The PDK used here is IHP SG13G2 with a modified .lib file: the timing, capacitance and power values were changed, while the .lef, .gds and wire RC files are unchanged. All results below are for the modified .lib, and differ from what the original PDK gives.

## src/rtl/ahb2apb_bridge_nslv.sv

```systemverilog
// ahb2apb_bridge_nslv: AHB-Lite slave to APB bridge with slot-decoded one-hot PSEL.
// Optional ACCESS-phase timeout is built when AHB2APB_TIMEOUT_EN is defined.
module ahb2apb_bridge_nslv #(
   parameter int ADDR_WIDTH     = 32,
   parameter int DATA_WIDTH     = 32,
   parameter int NUM_SLAVES     = 16,
   parameter int SLOT_BITS      = 8,
   parameter int TIMEOUT_CYCLES = 256
) (
   input  logic                  HCLK,
   input  logic                  HRESET,
   input  logic                  HSEL,
   input  logic [1:0]            HTRANS,
   input  logic                  HWRITE,
   input  logic [ADDR_WIDTH-1:0] HADDR,
   input  logic [DATA_WIDTH-1:0] HWDATA,
   input  logic                  HREADYIN,
   output logic                  HREADYOUT,
   output logic [DATA_WIDTH-1:0] HRDATA,
   output logic                  HRESP,
   output logic [NUM_SLAVES-1:0] PSEL,
   output logic [ADDR_WIDTH-1:0] PADDR,
   output logic                  PWRITE,
   output logic                  PENABLE,
   output logic [DATA_WIDTH-1:0] PWDATA,
   input  logic [DATA_WIDTH-1:0] PRDATA,
   input  logic                  PREADY,
   input  logic                  PSLVERR
);

   typedef enum logic [2:0] {
      ST_IDLE   = 3'd0,
      ST_LATCH  = 3'd1,
      ST_SETUP  = 3'd2,
      ST_ACCESS = 3'd3,
      ST_ERR1   = 3'd4,
      ST_ERR2   = 3'd5
   } state_t;

   localparam logic [4:0]            LP_NSLV     = 5'(NUM_SLAVES);
   localparam logic [NUM_SLAVES-1:0] LP_PSEL_ONE = NUM_SLAVES'(1'b1);

   state_t                r_state;
   logic [ADDR_WIDTH-1:0] r_addr;
   logic                  r_write;
   logic [3:0]            r_slot;
   logic                  r_hreadyout;
   logic                  r_hresp;
   logic [DATA_WIDTH-1:0] r_hrdata;
   logic [NUM_SLAVES-1:0] r_psel;
   logic [ADDR_WIDTH-1:0] r_paddr;
   logic                  r_pwrite;
   logic                  r_penable;
   logic [DATA_WIDTH-1:0] r_pwdata;

   logic [3:0] w_slot;
   logic       w_capture;
   logic       w_slot_ok;
   logic       w_unused;

   assign w_slot    = HADDR[SLOT_BITS +: 4];
   assign w_capture = HSEL & HREADYIN & HTRANS[1];
   assign w_slot_ok = ({1'b0, w_slot} < LP_NSLV);

`ifdef AHB2APB_TIMEOUT_EN
   localparam logic [15:0] LP_TO_LAST = 16'(TIMEOUT_CYCLES - 1);
   logic [15:0] r_cnt;
   assign w_unused = HTRANS[0];
`else
   assign w_unused = ^{HTRANS[0], 16'(TIMEOUT_CYCLES)};
`endif

   // Bridge sequencer: every AHB and APB output is a register updated on state transitions
   always_ff @(posedge HCLK) begin
      if (HRESET) begin
         r_state     <= ST_IDLE;
         r_addr      <= {ADDR_WIDTH{1'b0}};
         r_write     <= 1'b0;
         r_slot      <= 4'd0;
         r_hreadyout <= 1'b1;
         r_hresp     <= 1'b0;
         r_hrdata    <= {DATA_WIDTH{1'b0}};
         r_psel      <= {NUM_SLAVES{1'b0}};
         r_paddr     <= {ADDR_WIDTH{1'b0}};
         r_pwrite    <= 1'b0;
         r_penable   <= 1'b0;
         r_pwdata    <= {DATA_WIDTH{1'b0}};
`ifdef AHB2APB_TIMEOUT_EN
         r_cnt       <= 16'd0;
`endif
      end else begin
         case (r_state)
            ST_IDLE, ST_ERR2: begin
               if (w_capture) begin
                  r_addr      <= HADDR;
                  r_write     <= HWRITE;
                  r_slot      <= w_slot;
                  r_hreadyout <= 1'b0;
                  // An unmapped slot skips the APB phases and answers ERROR directly
                  if (w_slot_ok) begin
                     r_state <= ST_LATCH;
                     r_hresp <= 1'b0;
                  end else begin
                     r_state <= ST_ERR1;
                     r_hresp <= 1'b1;
                  end
               end else begin
                  r_state     <= ST_IDLE;
                  r_hreadyout <= 1'b1;
                  r_hresp     <= 1'b0;
               end
            end
            ST_LATCH: begin
               if (r_write) begin
                  r_pwdata <= HWDATA;
               end
               r_psel   <= LP_PSEL_ONE << r_slot;
               r_paddr  <= r_addr;
               r_pwrite <= r_write;
               r_state  <= ST_SETUP;
            end
            ST_SETUP: begin
               r_penable <= 1'b1;
               r_state   <= ST_ACCESS;
`ifdef AHB2APB_TIMEOUT_EN
               r_cnt     <= 16'd0;
`endif
            end
            ST_ACCESS: begin
               if (PREADY) begin
                  r_psel    <= {NUM_SLAVES{1'b0}};
                  r_penable <= 1'b0;
                  if (PSLVERR) begin
                     r_state <= ST_ERR1;
                     r_hresp <= 1'b1;
                  end else begin
                     if (!r_write) begin
                        r_hrdata <= PRDATA;
                     end
                     r_state     <= ST_IDLE;
                     r_hreadyout <= 1'b1;
                  end
               end
`ifdef AHB2APB_TIMEOUT_EN
               else if (r_cnt == LP_TO_LAST) begin
                  r_psel    <= {NUM_SLAVES{1'b0}};
                  r_penable <= 1'b0;
                  r_state   <= ST_ERR1;
                  r_hresp   <= 1'b1;
               end else begin
                  r_cnt <= r_cnt + 16'd1;
               end
`endif
            end
            ST_ERR1: begin
               r_state     <= ST_ERR2;
               r_hreadyout <= 1'b1;
               r_hresp     <= 1'b1;
            end
            default: begin
               r_state     <= ST_IDLE;
               r_psel      <= {NUM_SLAVES{1'b0}};
               r_penable   <= 1'b0;
               r_hreadyout <= 1'b1;
               r_hresp     <= 1'b0;
            end
         endcase
      end
   end

   assign HREADYOUT = r_hreadyout;
   assign HRDATA    = r_hrdata;
   assign HRESP     = r_hresp;
   assign PSEL      = r_psel;
   assign PADDR     = r_paddr;
   assign PWRITE    = r_pwrite;
   assign PENABLE   = r_penable;
   assign PWDATA    = r_pwdata;

endmodule

```

## config.mk

```make
export PLATFORM = ihp-sg13g2
export DESIGN_NAME = ahb2apb_bridge_nslv
export DESIGN_NICKNAME = d
export VERILOG_FILES = /design/src/rtl/ahb2apb_bridge_nslv.sv
export SDC_FILE = /design/constraint.sdc
export NUM_CORES = 1
export LEC_CHECK = 0
export ABC_AREA = 1
export BUFFER_PORTS_ARGS = -buffer_cell sg13g2_buf_2
export CAP_MARGIN = 25
export CELL_PAD_IN_SITES_DETAIL_PLACEMENT = 1
export CELL_PAD_IN_SITES_GLOBAL_PLACEMENT = 1
export CORE_MARGIN = 20
export CORE_UTILIZATION = 35
export CTS_BUF_LIST = sg13g2_buf_8
export DETAILED_ROUTE_END_ITERATION = 16
export LIB_FILES = /design/modified/sg13g2_stdcell_typ_1p20V_25C.lib
export PLACE_DENSITY_LB_ADDON = 0.1
export SETUP_SLACK_MARGIN = 0.02
export SLEW_MARGIN = 20
export SYNTH_ARGS = -nofsm -noshare
export SYNTH_HDL_FRONTEND = slang
export SYNTH_SLANG_ARGS = --single-unit
```

## constraint.sdc

```tcl
create_clock -name HCLK -period 3.53 [get_ports HCLK]
set_clock_uncertainty 0.1 [all_clocks]
set_input_delay 0.1765 -clock HCLK [delete_from_list [all_inputs] [get_ports HCLK]]
set_output_delay 0.1765 -clock HCLK [all_outputs]
set_load 0.02 [all_outputs]
```

## ihp-sg13g2_excerpts/config.mk

```make
# Excerpt of ihp-sg13g2/config.mk
# The design's config.mk overrides what is set with ?=.
export DONT_USE_CELLS += \
sg13g2_lgcp_1 \
sg13g2_sighold \
sg13g2_slgcp_1 \
sg13g2_dfrbp_2
export MIN_ROUTING_LAYER    ?= Metal2
export MAX_ROUTING_LAYER    ?= Metal5
```

## ihp-sg13g2_excerpts/tech.lef

```lef
# Excerpt of ihp-sg13g2/lef/sg13g2_tech.lef
LAYER Metal1
  TYPE ROUTING ;
  DIRECTION HORIZONTAL ;
  PITCH 0.42 ;
  WIDTH 0.16 ;
END Metal1
LAYER Metal2
  TYPE ROUTING ;
  DIRECTION VERTICAL ;
  PITCH 0.48 ;
  WIDTH 0.20 ;
END Metal2
LAYER Metal3
  TYPE ROUTING ;
  DIRECTION HORIZONTAL ;
  PITCH 0.42 ;
  WIDTH 0.20 ;
END Metal3
LAYER Metal4
  TYPE ROUTING ;
  DIRECTION VERTICAL ;
  PITCH 0.48 ;
  WIDTH 0.20 ;
END Metal4
LAYER Metal5
  TYPE ROUTING ;
  DIRECTION HORIZONTAL ;
  PITCH 0.42 ;
  WIDTH 0.20 ;
END Metal5
# Excerpt of ihp-sg13g2/lef/sg13g2_stdcell.lef
SITE CoreSite
  CLASS CORE ;
  SIZE 0.48 BY 3.78 ;
END CoreSite
```

## ihp-sg13g2_excerpts/setRC.tcl

```tcl
# Excerpt of ihp-sg13g2/setRC.tcl
# Resistance in kohm and capacitance in pF, per um of wire. Final timing uses extracted values instead.
set_layer_rc -layer Metal2 -resistance 2.53519E-03 -capacitance 1.69121E-04
set_layer_rc -layer Metal3 -resistance 1.54329E-03 -capacitance 1.82832E-04
set_layer_rc -layer Metal4 -resistance 6.31424E-04 -capacitance 1.66454E-04
set_layer_rc -layer Metal5 -resistance 6.84051E-04 -capacitance 8.57431E-05
set_wire_rc -signal -resistance 2.07259E-03 -capacitance 1.73072E-04
set_wire_rc -clock -resistance 2.48603E-03 -capacitance 1.44812E-04
```

## ihp-sg13g2_excerpts/modified/cells.lib

```liberty
/* modified .lib: these are not the original PDK's values */
/* Excerpt of the modified library that the flow read. Cells: for some kinds of gate, the type with
   the most instances after synthesis. Some cells of the worst setup path after synthesis are
   included. Delay tables are given for some arcs of that path, cut to the rows and columns near its
   slews and loads. Of an arc's conditions, only those that set its delay on the path are kept. The
   other tables are samples, cut to their first index points. Everything else is left out. */
/* /design/modified/sg13g2_stdcell_typ_1p20V_25C.lib (modified) */
library (sg13g2_stdcell_typ_1p20V_25C) {
  delay_model : table_lookup;
  capacitive_load_unit (1,pf);
  leakage_power_unit : "1pW";
  time_unit : "1ns";
  voltage_unit : "1V";
  nom_voltage : 1.2;
  power_lut_template (POWER_7x7ds1) {
    variable_1 : input_transition_time;
    variable_2 : total_output_net_capacitance;
  }
  lu_table_template (TIMING_DELAY_7x7ds1) {
    variable_1 : input_net_transition;
    variable_2 : total_output_net_capacitance;
  }
  power_lut_template (passive_POWER_7x1ds1) {
    variable_1 : input_transition_time;
  }
  cell (sg13g2_a21oi_1) {
    area : 9.072;
    cell_leakage_power : 103.029;
    pin (Y) {
      direction : "output";
      function : "!((A1*A2)+B1)";
      timing () {
        related_pin : "B1";
        timing_sense : negative_unate;
        timing_type : combinational;
        when : "(A1 * !A2)";
        cell_fall (TIMING_DELAY_7x7ds1) {
          index_1 ("0.0186, 0.0966");
          index_2 ("0.001, 0.0234, 0.039");
          values ( \
            "0.0325012, 0.108556, 0.159257", \
            "0.0643108, 0.175964, 0.231092" \
          );
        }
      }
      internal_power () {
        related_pin : "B1";
        rise_power (POWER_7x7ds1) {
          index_1 ("0.0186, 0.0966");
          index_2 ("0.001, 0.0234, 0.039");
          values ( \
            "0.00119058, 0.00142813, 0.00140621", \
            "0.00115902, 0.00129601, 0.0013215" \
          );
        }
      }
    }
    pin (A1) {
      direction : "input";
      capacitance : 0.00394824;
    }
    pin (A2) {
      direction : "input";
      capacitance : 0.00399483;
    }
    pin (B1) {
      direction : "input";
      capacitance : 0.00377056;
    }
  }
  cell (sg13g2_and2_1) {
    area : 9.072;
    cell_leakage_power : 79.8138;
    pin (X) {
      direction : "output";
      function : "(A*B)";
      timing () {
        related_pin : "A";
        timing_sense : positive_unate;
        timing_type : combinational;
        cell_rise (TIMING_DELAY_7x7ds1) {
          index_1 ("0.0186, 0.0966");
          index_2 ("0.001, 0.0234, 0.039");
          values ( \
            "0.102098, 0.208026, 0.275329", \
            "0.15167, 0.259097, 0.326283" \
          );
        }
      }
    }
    pin (A) {
      direction : "input";
      capacitance : 0.00274596;
    }
    pin (B) {
      direction : "input";
      capacitance : 0.00273901;
    }
  }
  cell (sg13g2_buf_1) {
    area : 7.2576;
    cell_leakage_power : 92.6663;
    pin (X) {
      direction : "output";
      function : "A";
    }
    pin (A) {
      direction : "input";
      capacitance : 0.00219549;
    }
  }
  cell (sg13g2_buf_4) {
    area : 14.5152;
    pin (X) {
      direction : "output";
      function : "A";
      timing () {
        related_pin : "A";
        timing_sense : positive_unate;
        timing_type : combinational;
        cell_fall (TIMING_DELAY_7x7ds1) {
          index_1 ("0.0186, 0.0966, 0.174");
          index_2 ("0.001, 0.0936");
          values ( \
            "0.0911691, 0.184903", \
            "0.145774, 0.24098", \
            "0.181806, 0.280059" \
          );
        }
      }
    }
    pin (A) {
      direction : "input";
      capacitance : 0.00359109;
    }
  }
  cell (sg13g2_dfrbpq_1) {
    area : 48.9888;
    cell_leakage_power : 336.941;
    pin (Q) {
      direction : "output";
      function : "IQ";
      timing () {
        related_pin : "CLK";
        timing_sense : non_unate;
        timing_type : rising_edge;
        cell_rise (TIMING_DELAY_7x7ds1) {
          index_1 ("0.0186, 0.0966");
          index_2 ("0.001, 0.0234, 0.039, 0.0648");
          values ( \
            "0.206332, 0.292454, 0.349631, 0.444499", \
            "0.255926, 0.342807, 0.400137, 0.494533" \
          );
        }
      }
    }
    pin (CLK) {
      direction : "input";
      capacitance : 0.00307434;
      internal_power () {
        rise_power (passive_POWER_7x1ds1) {
          index_1 ("0.0186, 0.0966, 0.174");
          values ( \
            "0.00629668, 0.00607648, 0.00609153" \
          );
        }
      }
    }
    pin (D) {
      direction : "input";
      capacitance : 0.00157578;
    }
    pin (RESET_B) {
      direction : "input";
      capacitance : 0.00564619;
    }
    ff (IQ,IQN) {
      clear : "RESET_B'";
      clocked_on : "CLK";
      next_state : "D";
    }
  }
  cell (sg13g2_inv_1) {
    area : 5.4432;
    cell_leakage_power : 52.2927;
    pin (Y) {
      direction : "output";
      function : "!(A)";
    }
    pin (A) {
      direction : "input";
      capacitance : 0.00332624;
    }
  }
  cell (sg13g2_inv_4) {
    area : 10.8864;
    pin (Y) {
      direction : "output";
      function : "!(A)";
      timing () {
        related_pin : "A";
        timing_sense : negative_unate;
        timing_type : combinational;
        cell_rise (TIMING_DELAY_7x7ds1) {
          index_1 ("0.0186, 0.0966, 0.174, 0.3294");
          index_2 ("0.001, 0.0936, 0.156");
          values ( \
            "0.023394, 0.118173, 0.178942", \
            "0.0434924, 0.177554, 0.240674", \
            "0.0531593, 0.224476, 0.295183", \
            "0.0643363, 0.29707, 0.386128" \
          );
        }
      }
    }
    pin (A) {
      direction : "input";
      capacitance : 0.0130165;
    }
  }
  cell (sg13g2_nand2_1) {
    area : 7.2576;
    cell_leakage_power : 43.8726;
    pin (Y) {
      direction : "output";
      function : "!(A*B)";
    }
    pin (A) {
      direction : "input";
      capacitance : 0.0040403;
    }
    pin (B) {
      direction : "input";
      capacitance : 0.00416937;
    }
  }
  cell (sg13g2_nand2_2) {
    area : 10.8864;
    pin (Y) {
      direction : "output";
      function : "!(A*B)";
      timing () {
        related_pin : "A";
        timing_sense : negative_unate;
        timing_type : combinational;
        cell_fall (TIMING_DELAY_7x7ds1) {
          index_1 ("0.0186, 0.0966, 0.174, 0.3294");
          index_2 ("0.001, 0.0468");
          values ( \
            "0.0305349, 0.141336", \
            "0.0535306, 0.186874", \
            "0.0665053, 0.226427", \
            "0.0839691, 0.288659" \
          );
        }
      }
    }
    pin (A) {
      direction : "input";
      capacitance : 0.00782827;
    }
    pin (B) {
      direction : "input";
      capacitance : 0.00799838;
    }
  }
  cell (sg13g2_nor2_1) {
    area : 7.2576;
    cell_leakage_power : 65.5096;
    pin (Y) {
      direction : "output";
      function : "!(A+B)";
    }
    pin (A) {
      direction : "input";
      capacitance : 0.00297987;
    }
    pin (B) {
      direction : "input";
      capacitance : 0.00286068;
    }
  }
  cell (sg13g2_nor2_2) {
    area : 10.8864;
    pin (Y) {
      direction : "output";
      function : "!(A+B)";
      timing () {
        related_pin : "B";
        timing_sense : negative_unate;
        timing_type : combinational;
        cell_rise (TIMING_DELAY_7x7ds1) {
          index_1 ("0.0186, 0.0966");
          index_2 ("0.001, 0.0234, 0.039");
          values ( \
            "0.0453489, 0.145003, 0.211663", \
            "0.075314, 0.194533, 0.26269" \
          );
        }
      }
    }
    pin (A) {
      direction : "input";
      capacitance : 0.00568725;
    }
    pin (B) {
      direction : "input";
      capacitance : 0.00549223;
    }
  }
  cell (sg13g2_o21ai_1) {
    area : 9.072;
    cell_leakage_power : 58.2544;
    pin (Y) {
      direction : "output";
      function : "!((A1+A2)*B1)";
      timing () {
        related_pin : "A2";
        timing_sense : negative_unate;
        timing_type : combinational;
        cell_rise (TIMING_DELAY_7x7ds1) {
          index_1 ("0.0186, 0.0966");
          index_2 ("0.001, 0.0234");
          values ( \
            "0.0643322, 0.238", \
            "0.0966871, 0.277191" \
          );
        }
      }
      internal_power () {
        related_pin : "B1";
        rise_power (POWER_7x7ds1) {
          index_1 ("0.0186, 0.0966, 0.174");
          index_2 ("0.001, 0.0234");
          values ( \
            "0.00138091, 0.00179967", \
            "0.00125586, 0.00160722", \
            "0.00137676, 0.00148926" \
          );
        }
      }
    }
    pin (A1) {
      direction : "input";
      capacitance : 0.00320297;
    }
    pin (A2) {
      direction : "input";
      capacitance : 0.00317357;
    }
    pin (B1) {
      direction : "input";
      capacitance : 0.00304915;
    }
  }
  cell (sg13g2_tiehi) {
    area : 7.2576;
    cell_leakage_power : 33.6783;
    pin (L_HI) {
      direction : "output";
      function : "1";
    }
  }
}
```

(results with the modified .lib)
# Word-level counts from Yosys, hierarchy flattened
# Cells that the tools add are included.
# word_totals
ff_bits	156
inputBits	105
elab_cells	55
# op_classes
n_eq_ne	8
shift	1
n_mux	15
bitwise_logic	7
n_reduce_logical	12
# op_table
cell	n
case mux 16 bit (3 select lines)	1
two-way mux 16 bit	1
left shift 1 x 4 -> 16 bit, first input constant	1
case mux 3 bit (5 select lines)	1
case mux 1 bit (3 select lines)	3
AND reduction 2 bit	4
OR reduction 4 bit	2
two-way mux 1 bit	7
equality test 3 x 2 -> 1 bit, second input constant	2
equality test 3 bit, second input constant	2
two-way mux 3 bit	2
!= test 2 bit, second input constant	3
AND reduction 3 bit	2
NOT 1 bit	5
AND reduction 4 bit	1
OR reduction 2 bit	2
equality test 3 x 1 -> 1 bit, second input constant	1
zero test 3 bit	1
bitwise AND 1 bit	2

# Logic depth before layout (Yosys ltp)
# logic_depth
word_depth	4
mapped_depth	9

# Least setup slack after synthesis
# No wires, ideal clock.
# synth_timing
path_kind	flip-flop to flip-flop
startpoint	register r_state[0]
endpoint	register r_pwdata[10], in the netlist PWDATA[10]
setup_ns	0.172
t_arrival_ns	1.273
required_time_ns	3.258
slack_ns	1.985
stages_incl_launch_ff	10
path_buffers	2
period_less_slack_ns	1.545
path_cell_list	dfrbpq_1 -> inv_4 -> nor2_2 -> nand2_2 -> inv_4 -> nand2_2 -> buf_4 -> buf_8 -> o21ai_1 -> a21oi_1
# synth_via
elab_chain_len	2
# synth_lines
item	line	rtl
from (decl)	43	state_t r_state;
from (signal assigned)	76	r_state <= ST_IDLE;
from (signal assigned)	101	r_state <= ST_LATCH;
from (signal assigned)	104	r_state <= ST_ERR1;
equality test 3 x 1 -> 1 bit	92	case (r_state)
AND reduction 2 bit (no line)	-	
to (signal assigned)	87	r_pwdata <= {DATA_WIDTH{1'b0}};
to (decl)	54	logic [DATA_WIDTH-1:0] r_pwdata;
# Every way passes these cells.
# A chain may end at the register's enable or synchronous reset.

# Worst setup path after layout
# layout_timing
startpoint	register r_state[0]
endpoint	register r_paddr[12], in the netlist PADDR[12]
# layout_via
elab_chain_len	1
# layout_lines
item	line	rtl
equality test 3 x 1 -> 1 bit	92	
to (signal assigned)	84	r_paddr <= {ADDR_WIDTH{1'b0}};
to (signal assigned)	118	r_paddr <= r_addr;
to (decl)	51	logic [ADDR_WIDTH-1:0] r_paddr;
# Every way passes these cells.

# Cells and area after synthesis, for the excerpt's cell types
# synth_cell_usage
cell	n	area_um2
dfrbpq_1	152	7446.3
o21ai_1	148	1342.7
inv_1	104	566.1
a21oi_1	97	880.0
nor2_1	73	529.8
nand2_1	27	196.0
buf_1	19	137.9
and2_1	16	145.2
buf_4	8	116.1
nand2_2	4	43.5
nor2_2	4	43.5
inv_4	3	32.7
tiehi	1	7.3
types not in the excerpt (8)	44	486.3
total	700	11973.2

# Cell delays on the worst setup path before layout
# No wires, ideal clock.
# synth_launch
path_kind	flip-flop to flip-flop
launch_clock_arrival_ns	0.0000
# synth_path_arcs
cell	pins	edges	input_slew_ns	fanout	output_load_pF	cell_delay_ns	t_out_ns
dfrbpq_1	CLK to Q	rise to rise	0.0000	4	0.0249	0.2859	0.2859
inv_4	A to Y	rise to fall	0.1440	5	0.0201	0.0809	0.3668
nor2_2	B to Y	fall to rise	0.0580	3	0.0161	0.1344	0.5013
nand2_2	A to Y	rise to fall	0.1294	5	0.0314	0.1551	0.6564
inv_4	A to Y	fall to rise	0.1293	10	0.0335	0.1002	0.7566
nand2_2	A to Y	rise to fall	0.0827	2	0.0059	0.0634	0.8200
buf_4	A to X	fall to fall	0.0460	10	0.0422	0.1523	0.9723
buf_8	A to X	fall to fall	0.0686	10	0.0300	0.1419	1.1142
o21ai_1	A2 to Y	fall to rise	0.0414	1	0.0039	0.0962	1.2104
a21oi_1	B1 to Y	rise to fall	0.0856	1	0.0016	0.0626	1.2730
# synth_capture
t_arrival_ns	1.2730
required_time_ns	3.2578
slack_ns	1.9848

(results with the modified .lib)
==> results.md <==
- The net count of the finished layout is approximately 1300.
- Before CTS, the worst setup slack after placement is between 1000 and 1500 ps.
- The maximum number of buffers from clock root to sink is 3.
- The final number of max-transition violations is 0.
- The worst path needs between 2000 and 2500 ps of the cycle, external delays included.
- For this block, the initial DRC count from the detailed router was ~170.
- Of the cells placed in the final design, the portion with a size suffix greater than 1 is 0.227.
- Of the synthesized area, sequential elements account for 0.622.
- Entering global routing, the biggest net connects 17 pins.
- The post-place instance area is roughly 0.015 sq mm.
- After detailed routing, the total wire length is a little over 30 mm.
- The synthesis-to-finish area growth is 48.9%.
- The worst slew margin relative to its limit is 0.856.
- The netlist uses 21 different library cells.
- The worst path arrival time is around 2600 ps.
- The stage delay of the slowest cell on the critical path is approximately 350 ps.
- The number of cells on the worst reg-to-reg path is 9.
- The tool flagged a number of max-cap violations equal to 0.
- The ratio of total power to cell area is around 150 mW/mm^2.
- The library cell contributing the largest single delay on the critical path is sg13g2_buf_1.
- The data required time of the critical path is 3720 ps.
- Pin placement for this block handled 221 I/O pins.
- Counting instances, the worst hold path has a depth of 4.
- The kind of end point of the critical path is a register.
- Including well taps, the total number of placed cells is ~1100.
- For the final routed database, the setup TNS stands at 0 ps.
- The initial antenna violation count came to 0.
- The worst min-delay path startpoint is PSLVERR.
- The overall die area is 0.0506 sq mm.
- Of all nets on the critical path, the largest fanout is 8.
- The fraction of the core area covered by cells at the end of the flow is 0.533.
- The setup check on the worst reg-to-reg path leaves a slack of around 1200 ps.
- The flow ran to the end, but the final reports show violations.
- Tap insertion was completed with 0 tapcells.
- Summing all non-filler instances in the final layout gives an area of around 0.018 sq mm.
- The number of rows in the core area is between 40 and 50.
- The effective utilization at floorplan is 0.358.
- The cell type with the highest aggregate area in the netlist is sg13g2_dfrbpq_1.
- The number of endpoints failing setup at the final stage is 0.
- The critical path contains buffers and inverters numbering 5 combined.
- The max-fanout violation count is 1.
- After clock tree synthesis, the clock-pin slew on the worst setup and hold paths is approximately 40 ps.
- TritonCTS built the clock tree.
- The post-synthesis instance area is 0.0120 sq mm.
- From bottom edge to top edge, the die measures roughly 220 um.
- The number of standard cells after synthesis is 700.
- The final reports fail on max-fanout violations.
- Hold timing on the final database bottoms out at a slack of 39.9 ps.
- Setup repair after global routing left no endpoint under its margin.
- Counting the fill cells in the layout gives 2261.
- At the pin with the least slew margin, the transition time is around 360 ps.
- CTS placed an instance of sg13g2_buf_8 at the clock tree root.
- The first detailed-routing pass took 4 iterations.
- By area the synthesized netlist is led by sg13g2_dfrbpq_1 62%, sg13g2_o21ai_1 11%, sg13g2_a21oi_1 7.3%.
- The weighted congestion at the end of routability-driven global placement is between 0.5 and 0.6.
- 0 antenna diodes ended up in the layout.
- Across the VDD grid, the largest voltage drop is roughly 1.6 mV.
- At the later pin of the worst-skew pair, clock insertion delay measures approximately 470 ps.
- For this design the static power due to leakage is 615 nW.
- The total routing usage reported by global routing is 0.0802.
- Of the post-synthesis cell area, the dominant cell type holds 0.622.
- The beginning of the worst register-to-register path is r_state[0].
- The final total power is roughly 2.8 mW.
- The average vias per placed instance is roughly 4.9.
- The area of the core region is ~0.033 sq mm.
- The remaining global-route overflow is 0.
- The final cell count without fillers is roughly 1200.
- For this run, the number of Yosys warnings is 1.
- The fraction of the cycle the final worst path needs is 0.669.
- The first global-routing pass estimated 46.5 mm of wire.
- The remaining antenna violation count after routing is 0.
- The final hold violation count is 0.
- After detailed routing, the average wire length per cell comes to about 24 um.
- The worst setup path is launched from a register.
- For this run, the top clock speed supported by timing is between 0.4 and 0.5 GHz.
- The number of gates resized after CTS was 0.
- Traced cell by cell, the critical path runs through inv_4 -> nor2_2 -> nand2_2 -> inv_4 -> buf_1 -> buf_1 -> buf_1 -> o21ai_1 -> a21oi_1.
- The worst hold-check path type is in2reg.
- The horizontal extent of the die is 225 um.
- The via count of the first global-routing pass came to roughly 6700.
- Clock tree synthesis inserted a total of ~50 buffers.
- After detailed routing, the number of remaining DRC violations is 0.
- Port buffering added 219 buffers.
- The critical path is of the reg2reg type.
- The endpoint of the worst-slack reg-to-reg timing path is PADDR[12].
- The synthesized design contains 152 register bits.
- The final setup slack of the worst path is between 1000 and 1500 ps.
- The CTS sink count is approximately 150.
- The half-perimeter wire length after detailed placement is 22.3 mm.
- The mean cell area of the mapped netlist is approximately 17 sq um.
- For hold timing, the worst endpoint is HREADYOUT.
- The H-tree level count is 5.
- The cell family contributing the most delay on the critical path is buffers and inverters.
- The critical path's most frequent cell is sg13g2_buf_1.
- The final route contains ~6000 vias.
synth_stat cells, drive strengths merged:
cell type / count
a21o: 1
nand3: 9
inv: 109
buf: 46
nor2: 77
tiehi: 1
nor2b: 1
nand2b: 2
dfrbpq: 152
and2: 16
nand2: 31
nor3: 10
o21ai: 148
a21oi: 97
final cells by class:
type / count / area, sq um / area share
tie cells: 152 / 1100 / 0.0619
clock inverters: 8 / 43.5 / 0.00244
inverters: 109 / 613 / 0.0344
repair buffers: 383 / 4080 / 0.229
multi-input cells: 392 / 3390 / 0.190
flip-flops and latches: 152 / 7450 / 0.418
clock buffers: 49 / 1160 / 0.0648
worst max path at each step:
stage                          start         end  slack (ps)  cells after the start
after global placement    r_state[0]   PADDR[12]        1270                      9
after detailed placement  r_state[0]   PADDR[12]        1190                      9
after CTS                 r_state[0]   PADDR[12]        1170                      9
final                     r_state[0]   PADDR[12]        1170                      9
after global routing      r_state[0]   PADDR[17]         970                      9
after floorplan           r_state[0]  PWDATA[10]        1980                      9
cells in the final DEF, fill, tap and decap left out, drive strengths merged:
master | synthesis | final
nor2b | 1 | 1
a21o | 1 | 1
dlygate4sd3 | 0 | 99
nand2b | 2 | 2
buf | 46 | 333
tiehi | 1 | 152
a21oi | 97 | 97
o21ai | 148 | 148
inv | 109 | 117
nor2 | 77 | 77
and2 | 16 | 16
dfrbpq | 152 | 152
nand2 | 31 | 31
nor3 | 10 | 10
nand3 | 9 | 9
worst reg2reg max path, delay by kind of cell (launching register included):
| family | cells | stage delay (ps) |
|---|---|---|
| buffers and inverters | 5 | 1150 |
| AND/OR/NAND/NOR | 2 | 370 |
| AO/OA/AOI/OAI | 2 | 230 |
| flip-flops | 1 | 330 |
metal layers:
layer | up-vias | part of all wire | GRT usage | wire length (um)
Metal5 | - | 0 | 0 | 0
Metal4 | 0 | 0.0036 | 0 | 110
Metal3 | 26 | 0.44 | 0.127 | 13400
Metal2 | 2699 | 0.55 | 0.201 | 16800
Metal1 | 3322 | - | - | -
power by group:
group          internal, mW  switching (mW)  total (mW)
Sequential             1.37          0.0227        1.40
Clock                 0.533           0.563        1.10
Combinational        0.0832           0.179       0.262
Total                  1.99           0.764        2.75
cell families after synthesis:
family,synth area share
buffers and inverters,0.0941
DFF,0.622
and+or+nand+nor,0.0967
other,0.000606
AOI/OAI and AO/OA,0.187
sequential cells by signal, indices dropped and copies added (netlist names):
register,flops
PENABLE,1
r_write,1
r_addr,32
HRDATA,32
HRESP,1
HREADYOUT,1
PWRITE,1
PSEL,16
PWDATA,32
r_state,3
PADDR,32
timing repair:
item | CTS | global route
setup buffers | 0 | 0
hold buffers | 99 | 0
endpoints found under the hold margin | 102 | 0
Power figures use the tool's default switching activity.
